## src/rtl/alu_pkg.sv

```systemverilog
// Shared definitions for the ALU issue stage.
//   - ALU opcode encoding consumed by the EX-stage ALU
//   - MIPS primary opcode / R-type funct values recognised by the decoder
//   - operand-select and immediate-extension enums
//   - the issued bundle struct held in the ID/EX register
package alu_pkg;

    localparam int XLEN = 32;

    typedef logic [3:0] alu_op_t;

    localparam alu_op_t ALU_ADD  = 4'b0000;
    localparam alu_op_t ALU_SUB  = 4'b0001;
    localparam alu_op_t ALU_AND  = 4'b0010;
    localparam alu_op_t ALU_OR   = 4'b0011;
    localparam alu_op_t ALU_XOR  = 4'b0100;
    localparam alu_op_t ALU_LUI  = 4'b0101;
    localparam alu_op_t ALU_NOR  = 4'b0110;
    localparam alu_op_t ALU_SLL  = 4'b0111;
    localparam alu_op_t ALU_SRL  = 4'b1000;
    localparam alu_op_t ALU_SRA  = 4'b1001;
    localparam alu_op_t ALU_SLLV = 4'b1010;
    localparam alu_op_t ALU_SRLV = 4'b1011;
    localparam alu_op_t ALU_SRAV = 4'b1100;
    localparam alu_op_t ALU_SLT  = 4'b1101;
    localparam alu_op_t ALU_SLTU = 4'b1110;

    // Primary opcodes (instr[31:26])
    localparam logic [5:0] OP_RTYPE = 6'h00;
    localparam logic [5:0] OP_ADDI  = 6'h08;
    localparam logic [5:0] OP_ADDIU = 6'h09;
    localparam logic [5:0] OP_SLTI  = 6'h0A;
    localparam logic [5:0] OP_SLTIU = 6'h0B;
    localparam logic [5:0] OP_ANDI  = 6'h0C;
    localparam logic [5:0] OP_ORI   = 6'h0D;
    localparam logic [5:0] OP_XORI  = 6'h0E;
    localparam logic [5:0] OP_LUI   = 6'h0F;

    // R-type funct codes (instr[5:0])
    localparam logic [5:0] FN_SLL  = 6'h00;
    localparam logic [5:0] FN_SRL  = 6'h02;
    localparam logic [5:0] FN_SRA  = 6'h03;
    localparam logic [5:0] FN_SLLV = 6'h04;
    localparam logic [5:0] FN_SRLV = 6'h06;
    localparam logic [5:0] FN_SRAV = 6'h07;
    localparam logic [5:0] FN_ADD  = 6'h20;
    localparam logic [5:0] FN_ADDU = 6'h21;
    localparam logic [5:0] FN_SUB  = 6'h22;
    localparam logic [5:0] FN_SUBU = 6'h23;
    localparam logic [5:0] FN_AND  = 6'h24;
    localparam logic [5:0] FN_OR   = 6'h25;
    localparam logic [5:0] FN_XOR  = 6'h26;
    localparam logic [5:0] FN_NOR  = 6'h27;
    localparam logic [5:0] FN_SLT  = 6'h2A;
    localparam logic [5:0] FN_SLTU = 6'h2B;

    // Operand A source: register, zero-extended immediate (fixed shifts carry
    // shamt in A[10:6]), or constant zero (LUI).
    typedef enum logic [1:0] {
        A_SEL_RS   = 2'd0,
        A_SEL_IMM  = 2'd1,
        A_SEL_ZERO = 2'd2
    } a_sel_t;

    typedef enum logic {
        B_SEL_RT  = 1'b0,
        B_SEL_IMM = 1'b1
    } b_sel_t;

    typedef enum logic {
        EXT_ZERO = 1'b0,
        EXT_SIGN = 1'b1
    } ext_t;

    typedef struct packed {
        alu_op_t         op;
        logic [XLEN-1:0] a;
        logic [XLEN-1:0] b;
        logic [4:0]      dest;
        logic            reg_write;
        logic            illegal;
    } issue_bundle_t;

    function automatic logic [XLEN-1:0] extend_imm(input logic [15:0] imm, input ext_t mode);
        logic [XLEN-1:0] ext;
        if (mode == EXT_SIGN) begin
            ext = {{(XLEN-16){imm[15]}}, imm};
        end else begin
            ext = {{(XLEN-16){1'b0}}, imm};
        end
        return ext;
    endfunction

endpackage

```

## src/rtl/alu_issue_stage_if.sv

```systemverilog
// Handshake/bus interface of the ALU issue stage.
//   Upstream side : in_valid, in_ready, instr, rs_data, rt_data, flush
//   Downstream side: out_valid, out_ready, alu_op, alu_a, alu_b, dest,
//                    reg_write, illegal
//   modport slave  - the issue stage itself
//   modport master - the surrounding pipeline (decode feeder + EX consumer)
interface alu_issue_stage_if;
    import alu_pkg::*;

    logic            in_valid;
    logic            in_ready;
    logic [31:0]     instr;
    logic [XLEN-1:0] rs_data;
    logic [XLEN-1:0] rt_data;
    logic            flush;

    logic            out_valid;
    logic            out_ready;
    alu_op_t         alu_op;
    logic [XLEN-1:0] alu_a;
    logic [XLEN-1:0] alu_b;
    logic [4:0]      dest;
    logic            reg_write;
    logic            illegal;

    modport slave (
        input  in_valid, instr, rs_data, rt_data, flush, out_ready,
        output in_ready, out_valid, alu_op, alu_a, alu_b, dest, reg_write, illegal
    );

    modport master (
        output in_valid, instr, rs_data, rt_data, flush, out_ready,
        input  in_ready, out_valid, alu_op, alu_a, alu_b, dest, reg_write, illegal
    );

endinterface

```

## src/rtl/alu_op_decode.sv

```systemverilog
// Combinational instruction decoder for the ALU issue stage.
//   instr     in  32  MIPS instruction word
//   op        out 4   ALU opcode (ALU_ADD for unsupported instructions)
//   a_sel     out     operand A source select
//   b_sel     out     operand B source select
//   ext       out     immediate extension mode when b_sel selects the immediate
//   dest      out 5   writeback register (0 for unsupported instructions)
//   reg_write out 1   !illegal && dest != 0
//   illegal   out 1   opcode/funct not supported
module alu_op_decode
    import alu_pkg::*;
(
    input  logic [31:0] instr,
    output alu_op_t     op,
    output a_sel_t      a_sel,
    output b_sel_t      b_sel,
    output ext_t        ext,
    output logic [4:0]  dest,
    output logic        reg_write,
    output logic        illegal
);

    logic [5:0] opcode;
    logic [5:0] funct;
    logic       unused_rs_field;

    assign opcode = instr[31:26];
    assign funct  = instr[5:0];
    // rs selection happens in the register file; the field itself is not needed here.
    assign unused_rs_field = ^instr[25:21];

    always_comb begin
        op      = ALU_ADD;
        a_sel   = A_SEL_RS;
        b_sel   = B_SEL_RT;
        ext     = EXT_ZERO;
        dest    = instr[15:11];
        illegal = 1'b0;

        if (opcode == OP_RTYPE) begin
            unique case (funct)
                FN_ADD, FN_ADDU: op = ALU_ADD;
                FN_SUB, FN_SUBU: op = ALU_SUB;
                FN_AND:          op = ALU_AND;
                FN_OR:           op = ALU_OR;
                FN_XOR:          op = ALU_XOR;
                FN_NOR:          op = ALU_NOR;
                FN_SLT:          op = ALU_SLT;
                FN_SLTU:         op = ALU_SLTU;
                FN_SLLV:         op = ALU_SLLV;
                FN_SRLV:         op = ALU_SRLV;
                FN_SRAV:         op = ALU_SRAV;
                // Fixed shifts: the ALU reads shamt from A[10:6], so the low
                // instruction half is passed through zero-extended on A.
                FN_SLL: begin op = ALU_SLL; a_sel = A_SEL_IMM; end
                FN_SRL: begin op = ALU_SRL; a_sel = A_SEL_IMM; end
                FN_SRA: begin op = ALU_SRA; a_sel = A_SEL_IMM; end
                default:         illegal = 1'b1;
            endcase
        end else begin
            dest  = instr[20:16];
            b_sel = B_SEL_IMM;
            unique case (opcode)
                OP_ADDI, OP_ADDIU: begin op = ALU_ADD;  ext = EXT_SIGN; end
                OP_SLTI:           begin op = ALU_SLT;  ext = EXT_SIGN; end
                OP_SLTIU:          begin op = ALU_SLTU; ext = EXT_SIGN; end
                OP_ANDI:           op = ALU_AND;
                OP_ORI:            op = ALU_OR;
                OP_XORI:           op = ALU_XOR;
                OP_LUI:            begin op = ALU_LUI; a_sel = A_SEL_ZERO; end
                default:           illegal = 1'b1;
            endcase
        end

        // Unsupported instructions still issue, but as a harmless ADD of the
        // raw register operands with no destination.
        if (illegal) begin
            op    = ALU_ADD;
            a_sel = A_SEL_RS;
            b_sel = B_SEL_RT;
            ext   = EXT_ZERO;
            dest  = 5'd0;
        end
    end

    assign reg_write = !illegal && (dest != 5'd0);

endmodule

```

## src/rtl/alu_issue_stage.sv

```systemverilog
// Decode/issue stage producing the ALU input bundle {alu_op, alu_a, alu_b}.
//   clk  in  rising-edge clock
//   rst  in  asynchronous active-high reset
//   bus  alu_issue_stage_if.slave
//        upstream  : in_valid/in_ready handshake, instr, rs_data, rt_data, flush
//        downstream: out_valid/out_ready handshake, alu_op, alu_a, alu_b,
//                    dest, reg_write, illegal
// One ID/EX register; a bundle accepted at edge N is presented from edge N+1
// until EX consumes it. flush beats everything and empties the register.
module alu_issue_stage
    import alu_pkg::*;
#(
    parameter int XLEN    = alu_pkg::XLEN,
    parameter bit RST_NOP = 1'b1
) (
    input  logic                clk,
    input  logic                rst,
    alu_issue_stage_if.slave    bus
);

    alu_op_t       dec_op;
    a_sel_t        dec_a_sel;
    b_sel_t        dec_b_sel;
    ext_t          dec_ext;
    logic [4:0]    dec_dest;
    logic          dec_reg_write;
    logic          dec_illegal;

    logic [XLEN-1:0] imm_ext;
    logic [XLEN-1:0] a_next;
    logic [XLEN-1:0] b_next;

    issue_bundle_t bundle_next;
    issue_bundle_t bundle_reg;
    logic          valid_reg;
    logic          in_ready;

    alu_op_decode u_decode (
        .instr     (bus.instr),
        .op        (dec_op),
        .a_sel     (dec_a_sel),
        .b_sel     (dec_b_sel),
        .ext       (dec_ext),
        .dest      (dec_dest),
        .reg_write (dec_reg_write),
        .illegal   (dec_illegal)
    );

    assign imm_ext = extend_imm(bus.instr[15:0], dec_ext);

    always_comb begin
        a_next = bus.rs_data;
        unique case (dec_a_sel)
            A_SEL_IMM:  a_next = {{(XLEN-16){1'b0}}, bus.instr[15:0]};
            A_SEL_ZERO: a_next = '0;
            default:    a_next = bus.rs_data;
        endcase
    end

    assign b_next = (dec_b_sel == B_SEL_IMM) ? imm_ext : bus.rt_data;

    always_comb begin
        bundle_next           = '0;
        bundle_next.op        = dec_op;
        bundle_next.a         = a_next;
        bundle_next.b         = b_next;
        bundle_next.dest      = dec_dest;
        bundle_next.reg_write = dec_reg_write;
        bundle_next.illegal   = dec_illegal;
    end

    // Depends only on registered state and out_ready, never on in_valid.
    assign in_ready = !valid_reg || bus.out_ready;

    always_ff @(posedge clk or posedge rst) begin
        if (rst) begin
            valid_reg  <= 1'b0;
            bundle_reg <= '0;
        end else if (bus.flush) begin
            valid_reg <= 1'b0;
            if (RST_NOP) begin
                bundle_reg <= '0;
            end
        end else if (in_ready) begin
            // Covers empty-accept, consume-only and consume+accept in one step.
            valid_reg <= bus.in_valid;
            if (bus.in_valid) begin
                bundle_reg <= bundle_next;
            end
        end
    end

    assign bus.in_ready  = in_ready;
    assign bus.out_valid = valid_reg;
    assign bus.alu_op    = bundle_reg.op;
    assign bus.alu_a     = bundle_reg.a;
    assign bus.alu_b     = bundle_reg.b;
    assign bus.dest      = bundle_reg.dest;
    assign bus.reg_write = bundle_reg.reg_write;
    assign bus.illegal   = bundle_reg.illegal;

endmodule
```

## src/flat_wrapper.sv

```systemverilog
// flat-port wrapper written by rule: the top's interface ports become plain ports
module alu_issue_stage_flat import alu_pkg::*;
#(
    parameter int XLEN    = alu_pkg::XLEN,
    parameter bit RST_NOP = 1'b1
)
  (clk, rst, bus_in_valid, bus_instr, bus_rs_data, bus_rt_data, bus_flush, bus_out_ready, bus_in_ready, bus_out_valid, bus_alu_op, bus_alu_a, bus_alu_b, bus_dest, bus_reg_write, bus_illegal);
  alu_issue_stage_if bus_i ();
  input  logic clk;
  input  logic rst;
  input wire logic [$bits(bus_i.in_valid)-1:0] bus_in_valid;
  input wire logic [$bits(bus_i.instr)-1:0] bus_instr;
  input wire logic [$bits(bus_i.rs_data)-1:0] bus_rs_data;
  input wire logic [$bits(bus_i.rt_data)-1:0] bus_rt_data;
  input wire logic [$bits(bus_i.flush)-1:0] bus_flush;
  input wire logic [$bits(bus_i.out_ready)-1:0] bus_out_ready;
  output wire logic [$bits(bus_i.in_ready)-1:0] bus_in_ready;
  output wire logic [$bits(bus_i.out_valid)-1:0] bus_out_valid;
  output wire logic [$bits(bus_i.alu_op)-1:0] bus_alu_op;
  output wire logic [$bits(bus_i.alu_a)-1:0] bus_alu_a;
  output wire logic [$bits(bus_i.alu_b)-1:0] bus_alu_b;
  output wire logic [$bits(bus_i.dest)-1:0] bus_dest;
  output wire logic [$bits(bus_i.reg_write)-1:0] bus_reg_write;
  output wire logic [$bits(bus_i.illegal)-1:0] bus_illegal;
  assign bus_i.in_valid = bus_in_valid;
  assign bus_i.instr = bus_instr;
  assign bus_i.rs_data = bus_rs_data;
  assign bus_i.rt_data = bus_rt_data;
  assign bus_i.flush = bus_flush;
  assign bus_i.out_ready = bus_out_ready;
  assign bus_in_ready = bus_i.in_ready;
  assign bus_out_valid = bus_i.out_valid;
  assign bus_alu_op = bus_i.alu_op;
  assign bus_alu_a = bus_i.alu_a;
  assign bus_alu_b = bus_i.alu_b;
  assign bus_dest = bus_i.dest;
  assign bus_reg_write = bus_i.reg_write;
  assign bus_illegal = bus_i.illegal;
  alu_issue_stage #(.XLEN(XLEN), .RST_NOP(RST_NOP)) u_core (.clk(clk), .rst(rst), .bus(bus_i));
endmodule
```

## config.mk

```make
export PLATFORM = ihp-sg13g2
export DESIGN_NAME = alu_issue_stage_flat
export DESIGN_NICKNAME = d
export VERILOG_FILES = /design/src/rtl/alu_pkg.sv /design/src/rtl/alu_issue_stage_if.sv /design/src/rtl/alu_op_decode.sv /design/src/rtl/alu_issue_stage.sv /design/src/flat_wrapper.sv
export SDC_FILE = /design/constraint.sdc
export NUM_CORES = 1
export LEC_CHECK = 0
export ABC_AREA = 0
export BUFFER_PORTS_ARGS = -buffer_cell sg13g2_buf_4
export CORE_MARGIN = 18
export CORE_UTILIZATION = 50
export CTS_CLUSTER_SIZE = 7
export DETAILED_ROUTE_END_ITERATION = 7
export PLACE_DENSITY = 0.82
export SLEW_MARGIN = 25
export SYNTH_ARGS = -nofsm -noshare
export SYNTH_HDL_FRONTEND = slang
export SYNTH_HIERARCHICAL = 1
export SYNTH_SLANG_ARGS = --single-unit
export TNS_END_PERCENT = 10
```

## constraint.sdc

```tcl
create_clock -name clk -period 6.9 [get_ports clk]
set_input_delay 2.07 -clock clk [delete_from_list [all_inputs] [get_ports clk]]
set_output_delay 2.07 -clock clk [all_outputs]
set_load 0.05 [all_outputs]
```

Word-level counts from Yosys, hierarchy flattened

Index checks and enable logic that the tools add are counted.

$add $sub $neg: 0
$mul: 0
Div/mod/pow operators: 0
$lt $le $gt $ge: 0
Eq/ne operators: 25
Shift operators: 0
Mux-type cells: 26
Bitwise logic cells: 0
Reduce and logical (&&, ||, !) cells: 15

Operators by type and width:

| kind                                                | count |
|---|---|
| two-way mux 75 bit                                  | 3 |
| two-way mux 32 bit                                  | 2 |
| one-hot mux 32 bit (2 select lines)                 | 1 |
| equality test 6 bit, second input constant          | 10 |
| one-hot mux 4 bit (13 select lines)                 | 1 |
| equality test 6 x 4 -> 1 bit, second input constant | 8 |
| one-hot mux 4 bit (6 select lines)                  | 1 |
| equality test 6 x 3 -> 1 bit, second input constant | 3 |
| OR reduction 16 bit                                 | 1 |
| equality test 6 x 2 -> 1 bit, second input constant | 2 |
| zero test 6 bit                                     | 2 |
| two-way mux 1 bit                                   | 11 |
| two-way mux 5 bit                                   | 2 |
| two-way mux 4 bit                                   | 2 |
| OR reduction 8 bit                                  | 1 |
| two-way mux 2 bit                                   | 3 |
| nonzero test 5 bit                                  | 1 |
| nonzero test 2 bit                                  | 2 |
| OR reduction 4 bit                                  | 1 |
| OR reduction 3 bit                                  | 1 |
| equality test 2 x 1 -> 1 bit, second input constant | 1 |
| equality test 2 bit, second input constant          | 1 |
| zero test 1 bit                                     | 2 |
| AND reduction 2 bit                                 | 1 |
| 3 further kinds                                     | 3 |

Register bits: 76
Bits in latches: 0
Bits in writable memories: 0
Bits in read-only memories: 0
Input port bits: 101
Output and inout bits: 77
Logic and storage cells: 73
Memories: 0

Depth between registers and ports, before layout

Gate-level depths: netlist of run 1.

Word-level depth: 10
Depth in mapped cells: 10
Gate-level depth less buffers: 8

Modules after synthesis

The synthesis of run 1 kept the hierarchy.

By module, submodules not included:

| module          | times used | cells an instance | area each (um^2) | seq. area each (um^2) |
|---|---|---|---|---|
| alu_issue_stage | 1          | 406               | 6553.6           | 3723.1 |
| alu_op_decode   | 1          | 74                | 694.8            | 0.0 |

Worst setup path after synthesis of run 1

Ideal clock, no wire load.

Path kind: input -> output
Start: input bus_out_ready
End: output bus_in_ready
Arrival time: 2275 ps
Data required time: 4830 ps
Setup slack: 2555 ps
Stages on the path: 1
Buffers on the path: 0
Cell sequence: nand2b_2

Longest elaborated chain between the ends: 1

Ends and longest elaborated chain:

| item             | RTL line              | RTL |
|---|---|---|
| from (decl)      | flat_wrapper.sv:16    | `input wire logic [$bits(bus_i.out_ready)-1:0] bus_out_ready;` |
| logical OR 1 bit | alu_issue_stage.sv:73 | `assign in_ready = !valid_reg \|\| bus.out_ready;` |
| to (decl)        | flat_wrapper.sv:17    | `output wire logic [$bits(bus_i.in_ready)-1:0] bus_in_ready;` |

No other way between the ends.

Worst setup path after layout of run 1

Ends and elaborated chain as after synthesis.

==> metrics.md, run 1 <==
| Metric | Value |
|---|---|
| Via density | 5.727 |
| Overall die area | 0.02446 mm^2 |
| Routability congestion estimate | 0.5444 |
| Number of cells traversed by the worst register-to-register path | 8 |
| Top flip-flop cell by instance count after synthesis | dfrbpq_1 |
| Critical Path Start | bus_out_ready |
| Detail Route Metal4 WL | 453 um |
| Setup slack after placement | 2457 ps |
| # port buffers | 172 |
| Filler instances | 656 |
| Detail Placement HPWL | 15.15 mm |
| Req. time, crit path | 4830 ps |
| Fraction of power spent switching nets | 19.87% |
| Core Rows | 31 |
| Register share of total power | 58.3% |
| Critical Path Most Common Cell | buf_4 |
| Post-Route WL | 18.01 mm |
| Synthesized Nets | 581 |
| Post-CTS Setup Bufs | 0 |
| Number of buffers inserted during clock tree synthesis | 17 |
| Type of the setup path with the least slack | input pin to output port |
| Total via count after detailed routing | 3980 |
| Share of the yosys chip area belonging to registers | 51.37% |
| Effective utilization at floorplan | 51.55% |
| Synthesis-to-finish area growth | 41.88% |
| Routed length on Metal3 | 7.794 mm |
| Transition time at the pin with the least slew margin | 528.7 ps |
| Clk slew on worst S/H paths | 30 ps |
| Leakage power of the design | 321.1 nW |
| Via count of the first global-routing pass | 4073 |
| Die H | 156.4 um |
| Final period utilization | 64.34% |
| CTS tree | done |
| Placed Instance Area | 0.009870 mm^2 |
| Arrival time at the worst endpoint | 2370 ps |
| Largest fanout on the critical path | 4 |
| Class of the tightest hold or removal check | flop to flop |
| Mean instance size in the synthesized netlist | 15.10 um^2 |
| Outcome | complete, but fails checks |
| Worst-case vdd ir drop | 2.403 mV |
| Setup-violating endpoint count in the final report | 0 |
| Post-layout total power | 1.086 mW |
| Endpoint of the lowest-slack register-to-register path | u_core/bus.alu_a[8] |
| Iter 0 DRT Violations | 187 |
| CP max stage cell | nand2b_2 |
| Power per Cell Area | 105.6 mW/mm^2 |
| Crit path time final | 4439 ps |
| Number of register bits inferred by synthesis | 76 |
| Net switching power | 0.2157 mW |
| Crit-path cells | buf_4, nand2b_2, buf_4 |
| Failing checks | max-fanout violations |
| Maximum number of pins on one net before global-route repair | 17 |
| Chip Width | 156.4 um |
| CTS root buffer | buf_4 |
| Tap cells | 0 |
| Wire per inst | 25.91 um |
| Number of antenna violations at the first check in global routing | 0 |
| Worst Setup Start Kind | input pin |
| Antenna diode count | 0 |
| Buffers from clock root to sink, at most | 2 |
| Fin worst setup slack | 2461 ps |
| Htree depth | 4 |
| Endpoint of the worst setup timing path | bus_in_ready |
| Maximum achievable frequency | 225.3 MHz |
| First-pass GRT wire length | 27.58 mm |
| Post-CTS resize count | 0 |
| Setup Skew | 3.148 ps |
| Internal power component | 0.8695 mW |
| Share of cells above drive strength 1 | 28.35% |
| CP endpoint kind | output port |
| Count of hold buffers inserted by post-cts repair | 0 |
| Number of nets with antenna violations after detailed routing | 0 |
| Reg2Reg Setup Slack | 5410 ps |
| Clk pwr share | 26.9% |
| Unrepaired setup endpoints after global routing | false |
| GRT Util Overall | 10.03% |
| I/O pin count | 178 |
| Number of detailed-route iterations in the first pass | 4 |
| Post-layout nets | 794 |
| Final hold violation count | 0 |
| Count of final max-slew check failures | 0 |
| Worst slew margin relative to its limit | 78.91% |
| Maximum Capacitance Violations | 0 |
| Reg-to-reg startpoint | u_core/bus.out_valid |
| Core outline area | 0.01406 mm^2 |
| Synthesized instance count | 480 |
| Aggregate global routing overflow | 0 |
| Metal2 routed wirelength after detailed routing | 9.758 mm |
| Post-route DRC violation count | 0 |
| Post-Route Setup TNS | 0 ps |
| Yosys warning count | 5 |
| Insertion delay to the later sink of the worst-skew pair | 330 ps |
| Final cell area excluding filler cells | 0.01028 mm^2 |
| Delay of the slowest cell on the worst path | 120 ps |
| Synth unique cells | 32 |
| Max-fanout violation count | 1 |
| Sinks on Clock Net | 76 |
| Post-synthesis instance area | 0.007249 mm^2 |
| Fraction of power consumed by combinational cells | 14.8% |
-- critical path, delay by kind of cell --
family,cells,cell delay (ps)
AND/OR/NAND/NOR,1,120
buffers and inverters,2,170
-- cells by family after synthesis --
group | synth area share, %
mux | 4.531
compound gates | 18.50
simple gates | 17.00
flops | 51.37
xor+xnor | 0.6008
buf+inv | 8.010
-- final cells by class --
cell class,count,area (um^2),share of cell area (%)
flip-flops and latches,76,3723,36.20
multi-input cells,315,2945,28.63
repair buffers,227,2896,28.16
clock buffers,17,391.9,3.811
inverters,56,306.6,2.982
clock inverters,4,21.77,0.2117
-- layer usage --
layer   part of all wire (%)  up-vias  track usage (%)
Metal5                     0        -                0
Metal4                   2.5        0          0.05635
Metal3                    43       95            15.09
Metal2                    54     1811            26.26
Metal1                     -     2074                -
-- registers in the layout, summed over array words and instances, names as in the netlist --
register and flops:
u_core/bus.out_valid 1, u_core/bus.dest 5, u_core/bus.alu_op 4, u_core/bus.illegal 1, u_core/bus.alu_b 32, u_core/bus.reg_write 1, u_core/bus.alu_a 32
-- cells in the mapped netlist (2+ instances only) --
library cell | instances | area share [%]
nand2b_2 | 2 | 0.40
o21ai_1 | 88 | 11
a22oi_1 | 4 | 0.60
a21oi_1 | 52 | 6.5
buf_2 | 15 | 1.9
nor2b_1 | 4 | 0.50
nor4_1 | 2 | 0.30
dfrbpq_1 | 76 | 51
xnor2_1 | 2 | 0.40
nand2_1 | 85 | 8.5
mux2_1 | 17 | 4.3
nand3_1 | 4 | 0.50
nor2_2 | 2 | 0.30
nor3_1 | 18 | 2.3
and2_1 | 19 | 2.4
nor2_1 | 4 | 0.40
inv_1 | 55 | 4.1
buf_1 | 17 | 1.7
-- how the worst min path moves through the flow --
stage | slack, ps | endpoint | from | cells after the start
floorplan | 410 | u_core/bus.alu_b[10] | u_core/bus.alu_b[10] | 2
global placement | 280 | u_core/bus.alu_b[8] | u_core/bus.alu_b[8] | 2
detailed placement | 280 | u_core/bus.alu_b[30] | u_core/bus.alu_b[30] | 2
CTS | 290 | u_core/bus.alu_a[14] | u_core/bus.alu_a[14] | 2
global route | 300 | u_core/bus.alu_a[29] | u_core/bus.alu_a[29] | 2
finish | 280 | u_core/bus.alu_b[30] | u_core/bus.alu_b[30] | 2
-- layout by cell type, fill, tap and decap left out --
cell type    n
nor2b_1      4
nand2b_1     1
xor2_1       1
nand2_1     85
a221oi_1     1
buf_1       55
a21oi_1     52
mux2_1      17
nand3b_1     1
o21ai_1     88
inv_1       59
mux2_2       1
buf_8       16
and2_1      19
dfrbpq_1    76
buf_4      173
nand2b_2     2
xnor2_1      2
nor3_2       1
nor2b_2      1
or3_1        1
nor3_1      18
nor2_1       4
and4_1       1
or4_1        1
a22oi_1      4
nor4_1       2
inv_2        1
and3_1       1
nand3_1      4
nor2_2       2
a21o_1       1
-- stage by stage --
stage	util, %	hold slack [ps]	instances
4_1_cts	73.14	287.2	695
3_3_place_gp	70.19	275.1	674
3_5_place_dp	70.19	278.3	674
2_1_floorplan	-	405.5	480
5_1_grt	73.14	299.9	695
6_report	73.14	283.7	695
-- power by group through the flow --
stage / Clock, mW / Sequential, mW / Combinational [mW]
after floorplan: 0 / 0.678 / 0.0432
after global placement: 0 / 0.638 / 0.158
after detailed placement: 0 / 0.639 / 0.161
after CTS: 0.296 / 0.633 / 0.161
after global routing: 0.315 / 0.634 / 0.171
final: 0.293 / 0.633 / 0.160
No activity file was read; power rests on OpenSTA's default activity.
==> inputs of run 2 (changes only) <==
--- a/config.mk
+++ b/config.mk
@@ -5,13 +5,13 @@
 export SDC_FILE = /design/constraint.sdc
 export NUM_CORES = 1
 export LEC_CHECK = 0
-export ABC_AREA = 0
+export ABC_AREA = 1
 export BUFFER_PORTS_ARGS = -buffer_cell sg13g2_buf_4
 export CORE_MARGIN = 18
 export CORE_UTILIZATION = 50
 export CTS_CLUSTER_SIZE = 7
 export DETAILED_ROUTE_END_ITERATION = 7
-export PLACE_DENSITY = 0.82
+export PLACE_DENSITY = 0.81
 export SLEW_MARGIN = 25
 export SYNTH_ARGS = -nofsm -noshare
 export SYNTH_HDL_FRONTEND = slang
==> constraint.sdc (replaced) <==
create_clock -name clk -period 4.5 [get_ports clk]
set_input_delay 1.35 -clock clk [delete_from_list [all_inputs] [get_ports clk]]
set_output_delay 1.35 -clock clk [all_outputs]
set_load 0.05 [all_outputs]
==> run 2 against run 1 <==
Effect of this change: the run still ends with max-fanout violations unresolved; cell count rose by 11%; die area rose by 3.6%; worst hold slack improved by 13 ps; via count rose by 4.9%; critical path depth rose by 1; global-route usage fell by 0.078 points; routed wire length rose by 2.5%; register-to-register slack got worse by 2300 ps; combinational power rose by 57%; largest cell class unchanged; highest routed layer unchanged.
==> metrics.md, run 2 <==
| Metric | Value |
|---|---|
| Outcome | complete, but fails checks |
| Failing checks | max-fanout violations |
| Fraction of power consumed by combinational cells | 15.0% |
| Number of buffers inserted during clock tree synthesis | 17 |
| Total area of sequential cells | 0.003723 mm^2 |
| Worst slew margin relative to its limit | 89.42% |
| Maximum number of pins on one net before global-route repair | 17 |
| Post-CTS Setup Bufs | 0 |
| Maximum achievable frequency | 333.6 MHz |
| Routability congestion estimate | 0.5781 |
| Power per Cell Area | 159.3 mW/mm^2 |
| Max-fanout violation count | 1 |
| Crit-path cells | buf_4, inv_1, nand2_2, buf_4 |
| Insertion delay to the later sink of the worst-skew pair | 330 ps |
| Iter 0 DRT Violations | 213 |
| Core outline area | 0.01486 mm^2 |
| Post-synthesis instance area | 0.007586 mm^2 |
| Top cells by count, synth | nand2_1, inv_1, o21ai_1 |
| Register share of total power | 58.1% |
| Synth unique cells | 29 |
| Internal power component | 1.334 mW |
| Class of the tightest hold or removal check | flop to flop |
| Worst Setup Start Kind | input pin |
| Final Instance Count excl. Fillers | 769 |
| Die H | 159.2 um |
| CTS tree | done |
| Type of the setup path with the least slack | input pin to output port |
| Net switching power | 0.3387 mW |
| Share of the yosys chip area belonging to registers | 49.08% |
| End point of the worst hold path | u_core/bus.alu_a[24] |
| Maximum Capacitance Violations | 0 |
| Number of nets with antenna violations after detailed routing | 0 |
| Yosys warning count | 5 |
| Tap cells | 0 |
| Setup Skew | 3.397 ps |
| Via density | 5.429 |
| First-pass GRT wire length | 29.04 mm |
| Sinks on Clock Net | 76 |
| Filler instances | 719 |
| Fraction of power spent switching nets | 20.25% |
| Final period utilization | 66.61% |
| Total via count after detailed routing | 4175 |
| Count of hold buffers inserted by post-cts repair | 0 |
| CTS root buffer | buf_4 |
| Post-Route WL | 18.46 mm |
| CP max stage cell | buf_4 |
| Post-route DRC violation count | 0 |
| Via count of the first global-routing pass | 4371 |
| Top flip-flop cell by instance count after synthesis | dfrbpq_1 |
| Detail Placement HPWL | 15.41 mm |
| Worst min-delay path startpoint | u_core/bus.alu_a[24] |
| Most common cell after layout, fill and taps aside | nand2_1 |
| # port buffers | 172 |
| Clk slew on worst S/H paths | 30 ps |
| Number of register bits inferred by synthesis | 76 |
| CP endpoint kind | output port |
| Aggregate global routing overflow | 0 |
| I/O pin count | 178 |
| Synthesis-to-finish area growth | 38.48% |
| Post-CTS resize count | 0 |
| Number of placed instances, taps included | 748 |
| Crit path time final | 2998 ps |
| Number of stages on the worst hold path | 2 |
| Buffers from clock root to sink, at most | 2 |
| Critical Path Most Common Cell | buf_4 |
| Clk pwr share | 26.9% |
| GRT Util Overall | 9.953% |
| Number of cells traversed by the worst register-to-register path | 9 |
| Final hold violation count | 0 |
| Unrepaired setup endpoints after global routing | false |
| Core Rows | 32 |
| Synth area leader | dfrbpq_1 |
| Share of cells above drive strength 1 | 27.70% |
| Top cells by area in the synthesized netlist | dfrbpq_1, nand2_1, o21ai_1 |
| Effective utilization at floorplan | 51.04% |
| Multi-input combinational cell area | 0.002987 mm^2 |
| Overall die area | 0.02534 mm^2 |
| Most frequently used cell type in the post-synthesis netlist | nand2_1 |
| Worst-case vdd ir drop | 2.628 mV |
| Post-Route Setup TNS | 0 ps |
| Reg2Reg Setup Slack | 3110 ps |
| Setup-violating endpoint count in the final report | 0 |
| Number of detailed-route iterations in the first pass | 4 |
| Htree depth | 4 |
| Top-area cell type share of the netlist area | 49.08% |
| Mean instance size in the synthesized netlist | 13.74 um^2 |
| Reg-to-reg startpoint | u_core/bus.out_valid |
| Endpoint of the lowest-slack register-to-register path | u_core/bus.alu_b[29] |
| Synthesized Nets | 653 |
| Delay of the slowest cell on the worst path | 130 ps |
| Number of antenna violations at the first check in global routing | 0 |
| Transition time at the pin with the least slew margin | 265.3 ps |
| Synthesized instance count | 552 |
| Largest fanout on the critical path | 4 |
| Utilization of the core after routing | 70.68% |
| Count of final max-slew check failures | 0 |
| Chip Width | 159.2 um |
| Post-layout nets | 868 |
| Leading cell types in the layout, fill and taps excluded | nand2_1, buf_4, inv_1 |
| Antenna diode count | 0 |
| Wire per inst | 24.00 um |
| Arrival time at the worst endpoint | 1650 ps |
| Req. time, crit path | 3150 ps |
| Leakage power of the design | 357.0 nW |
## run 2: cell count changes in the layout (fill, tap and decap cells not counted), sizes merged, moves of 15 or more
cell | before | now
nand2 | 85 | 205
a21oi | 52 | 7
inv | 60 | 94
nand3 | 4 | 24
and2 | 19 | 0
mux2 | 18 | 3
## run 2: layout make-up
cell class | count | share of cell area (%)
sequential | 76 | 35.44
multi-input combinational | 359 | 28.43
timing repair buffer | 223 | 27.29
inverter | 90 | 4.905
clock buffer | 17 | 3.731
clock inverter | 4 | 0.2073
## run 2: critical path: cells and delay by family
family | cells | cell delay [ps]
AND/OR/NAND/NOR | 1 | 80
buffers and inverters | 3 | 230
## run 2: per-layer routing
layer	wire length, um	global-route usage (%)	vias up	part of all wire [%]
Metal2	10020	26.00	1896	54
Metal4	635	0.3920	0	3.4
Metal1	-	-	2194	-
Metal5	0	0	-	0
Metal3	7797	14.83	85	42
## run 2: worst max-delay path by stage
stage | start | end | slack [ps] | cells after the start
6_report | bus_out_ready | bus_in_ready | 1500 | 4
5_1_grt | bus_out_ready | bus_in_ready | 1480 | 4
4_1_cts | bus_out_ready | bus_in_ready | 1500 | 4
3_5_place_dp | bus_out_ready | bus_in_ready | 1500 | 4
3_3_place_gp | bus_out_ready | bus_in_ready | 1510 | 4
2_1_floorplan | bus_out_ready | bus_in_ready | 1610 | 2
## run 2: power by group through the flow
stage,Clock [mW],Combinational [mW],Sequential (mW)
global route,0.489,0.269,0.975
detailed placement,0,0.251,0.982
floorplan,0,0.0759,1.04
CTS,0.463,0.252,0.973
global placement,0,0.247,0.981
finish,0.450,0.251,0.973
## run 2: metrics by stage
step                      hold slack, ps  setup slack (ps)  cell area, um^2  total power [mW]
final                              296.3              1502            10510             1.673
after global placement             286.8              1514            10090             1.227
after global routing               314.8              1481            10510             1.733
after floorplan                    417.2              1607             7586             1.118
after CTS                          300.2              1498            10510             1.688
after detailed placement           290.3              1499            10090             1.233
## run 2: cells by family (layout without fill, tap and decap cells)
logic type | after synthesis | count (layout) | share of synthesized area [%]
flip-flops | 76 | 76 | 49.08
AO/OA/AOI/OAI | 89 | 89 | 10.83
multiplexers | 3 | 3 | 0.7175
AND/OR/NAND/NOR | 266 | 266 | 27.62
XOR/XNOR | 1 | 1 | 0.1913
buffers and inverters | 117 | 334 | 11.55
==> inputs of run 3 (changes only) <==
==> constraint.sdc (replaced) <==
create_clock -name clk -period 3.1 [get_ports clk]
set_input_delay 0.93 -clock clk [delete_from_list [all_inputs] [get_ports clk]]
set_output_delay 0.93 -clock clk [all_outputs]
set_load 0.05 [all_outputs]
==> run 3 against run 2 <==
Effect of this change: the run still ends with max-fanout violations unresolved; first-iteration DRC count decreased by 2.8%; worst hold slack improved by 0.59 ps; power rose by 45%; non-clock buffer count is the same; sequential share of layout area about the same; die area is the same; sequential cell count unchanged; routed wire length shrank 1.4%; critical endpoint unchanged.
==> metrics.md, run 3 (synthesized netlist as in run 2, its figures left out) <==
| Metric | Value |
|---|---|
| Max-fanout violation count | 1 |
| Sinks on Clock Net | 76 |
| Leakage power of the design | 356.4 nW |
| Htree depth | 4 |
| Clk slew on worst S/H paths | 30 ps |
| Number of nets with antenna violations after detailed routing | 0 |
| Final cell area excluding filler cells | 0.01051 mm^2 |
| Post-CTS resize count | 0 |
| Failing checks | max-fanout violations |
| Antenna diode count | 0 |
| CTS root buffer | buf_4 |
| Total via count after detailed routing | 4191 |
| Largest fanout on the critical path | 4 |
| Transition time at the pin with the least slew margin | 403.7 ps |
| Unrepaired setup endpoints after global routing | false |
| GRT Util Overall | 9.806% |
| Die H | 159.2 um |
| Maximum achievable frequency | 465.2 MHz |
| Core outline area | 0.01486 mm^2 |
| Number of buffers inserted during clock tree synthesis | 17 |
| Insertion delay to the later sink of the worst-skew pair | 330 ps |
| Post-layout nets | 868 |
| Number of detailed-route iterations in the first pass | 4 |
| Routability congestion estimate | 0.5696 |
| # port buffers | 172 |
| Routed length on Metal3 | 7.727 mm |
| Detail Route Metal4 WL | 535 um |
| Via count of the first global-routing pass | 4278 |
| Wire per inst | 23.67 um |
| Power per Cell Area | 231.1 mW/mm^2 |
| First-pass GRT wire length | 28.38 mm |
| Number of antenna violations at the first check in global routing | 0 |
| CP endpoint kind | output port |
| Arrival time at the worst endpoint | 1220 ps |
| Worst-case vdd ir drop | 3.633 mV |
| Type of the setup path with the least slack | input pin to output port |
| Final hold violation count | 0 |
| Fin worst setup slack | 950.4 ps |
| Maximum Capacitance Violations | 0 |
| Final period utilization | 69.34% |
| Post-Route Setup TNS | 0 ps |
| Utilization of the core after routing | 70.72% |
| Tap cells | 0 |
| Maximum number of pins on one net before global-route repair | 17 |
| Buffers from clock root to sink, at most | 2 |
| Req. time, crit path | 2170 ps |
| Crit path time final | 2150 ps |
| Synthesis-to-finish area growth | 38.56% |
| Leading cell types in the layout, fill and taps excluded | nand2_1, buf_4, inv_1 |
| Overall die area | 0.02534 mm^2 |
| Aggregate global routing overflow | 0 |
| Metal2 routed wirelength after detailed routing | 9.936 mm |
| Setup slack after placement | 674.8 ps |
| Via density | 5.450 |
| Final hold slack | 296.8 ps |
| Setup Skew | 3.120 ps |
| Placed Instance Area | 0.01010 mm^2 |
| Chip Width | 159.2 um |
| Effective utilization at floorplan | 51.04% |
| Most common cell after layout, fill and taps aside | nand2_1 |
| Detail Placement HPWL | 15.16 mm |
| Setup-violating endpoint count in the final report | 0 |
| Share of cells above drive strength 1 | 28.09% |
| Post-CTS Setup Bufs | 0 |
| Worst slew margin relative to its limit | 83.90% |
| Post-route DRC violation count | 0 |
| CTS tree | done |
| Class of the tightest hold or removal check | flop to flop |
| I/O pin count | 178 |
| Core Rows | 32 |
| Worst Setup Start Kind | input pin |
| Iter 0 DRT Violations | 207 |
| Outcome | complete, but fails checks |
| Post-Route WL | 18.20 mm |
| Count of final max-slew check failures | 0 |
| Count of hold buffers inserted by post-cts repair | 0 |
run 3: cell types whose count changed in the layout (fill, tap and decap cells not counted):
cell and delta:
buf_2 +3, buf_1 -3
run 3: critical path, cell delays in order:
cell,delay (ps)
buf_4,60
inv_1,40
nand2_2,70
buf_4,120
run 3: layout make-up:
type / count / area [um^2]
Timing Repair Buffer: 223 / 2872
Fill cell: 717 / 4353
Sequential cell: 76 / 3723
Clock inverter: 4 / 21.77
Inverter: 90 / 515.3
Multi-Input combinational cell: 359 / 2987
Clock buffer: 17 / 391.9
run 3: per-layer routing:
layer / GRT usage [%] / part of all wire [%] / vias to the layer above
Metal1: - / - / 2191
Metal2: 25.75 / 55 / 1923
Metal3: 14.71 / 42 / 77
Metal4: 0.1247 / 2.9 / 0
Metal5: 0 / 0 / -
run 3: final timing paths:
check                                startpoint                   end  slack, ps  cells after the start
max                               bus_out_ready          bus_in_ready        950                      4
min                        u_core/bus.alu_a[28]  u_core/bus.alu_a[28]        300                      2
max reg2reg                u_core/bus.out_valid   u_core/bus.alu_a[4]       1840                      8
min reg2reg                u_core/bus.alu_a[28]  u_core/bus.alu_a[28]        300                      2
max in group asynchronous                   rst  u_core/bus.alu_b[10]       1550                      5
min in group asynchronous                   rst  u_core/bus.alu_b[24]        940                      2
run 3: report_power, final:
part	internal [mW]	switching [mW]
sequential	1.39	0.0195
clock	0.392	0.263
combinational	0.152	0.210
total	1.94	0.492
run 3: per-stage QoR:
step | std cells | total power, mW
after floorplan | 552 | 1.623
after global placement | 748 | 1.781
after detailed placement | 748 | 1.789
after CTS | 769 | 2.448
after global routing | 769 | 2.521
final | 769 | 2.429
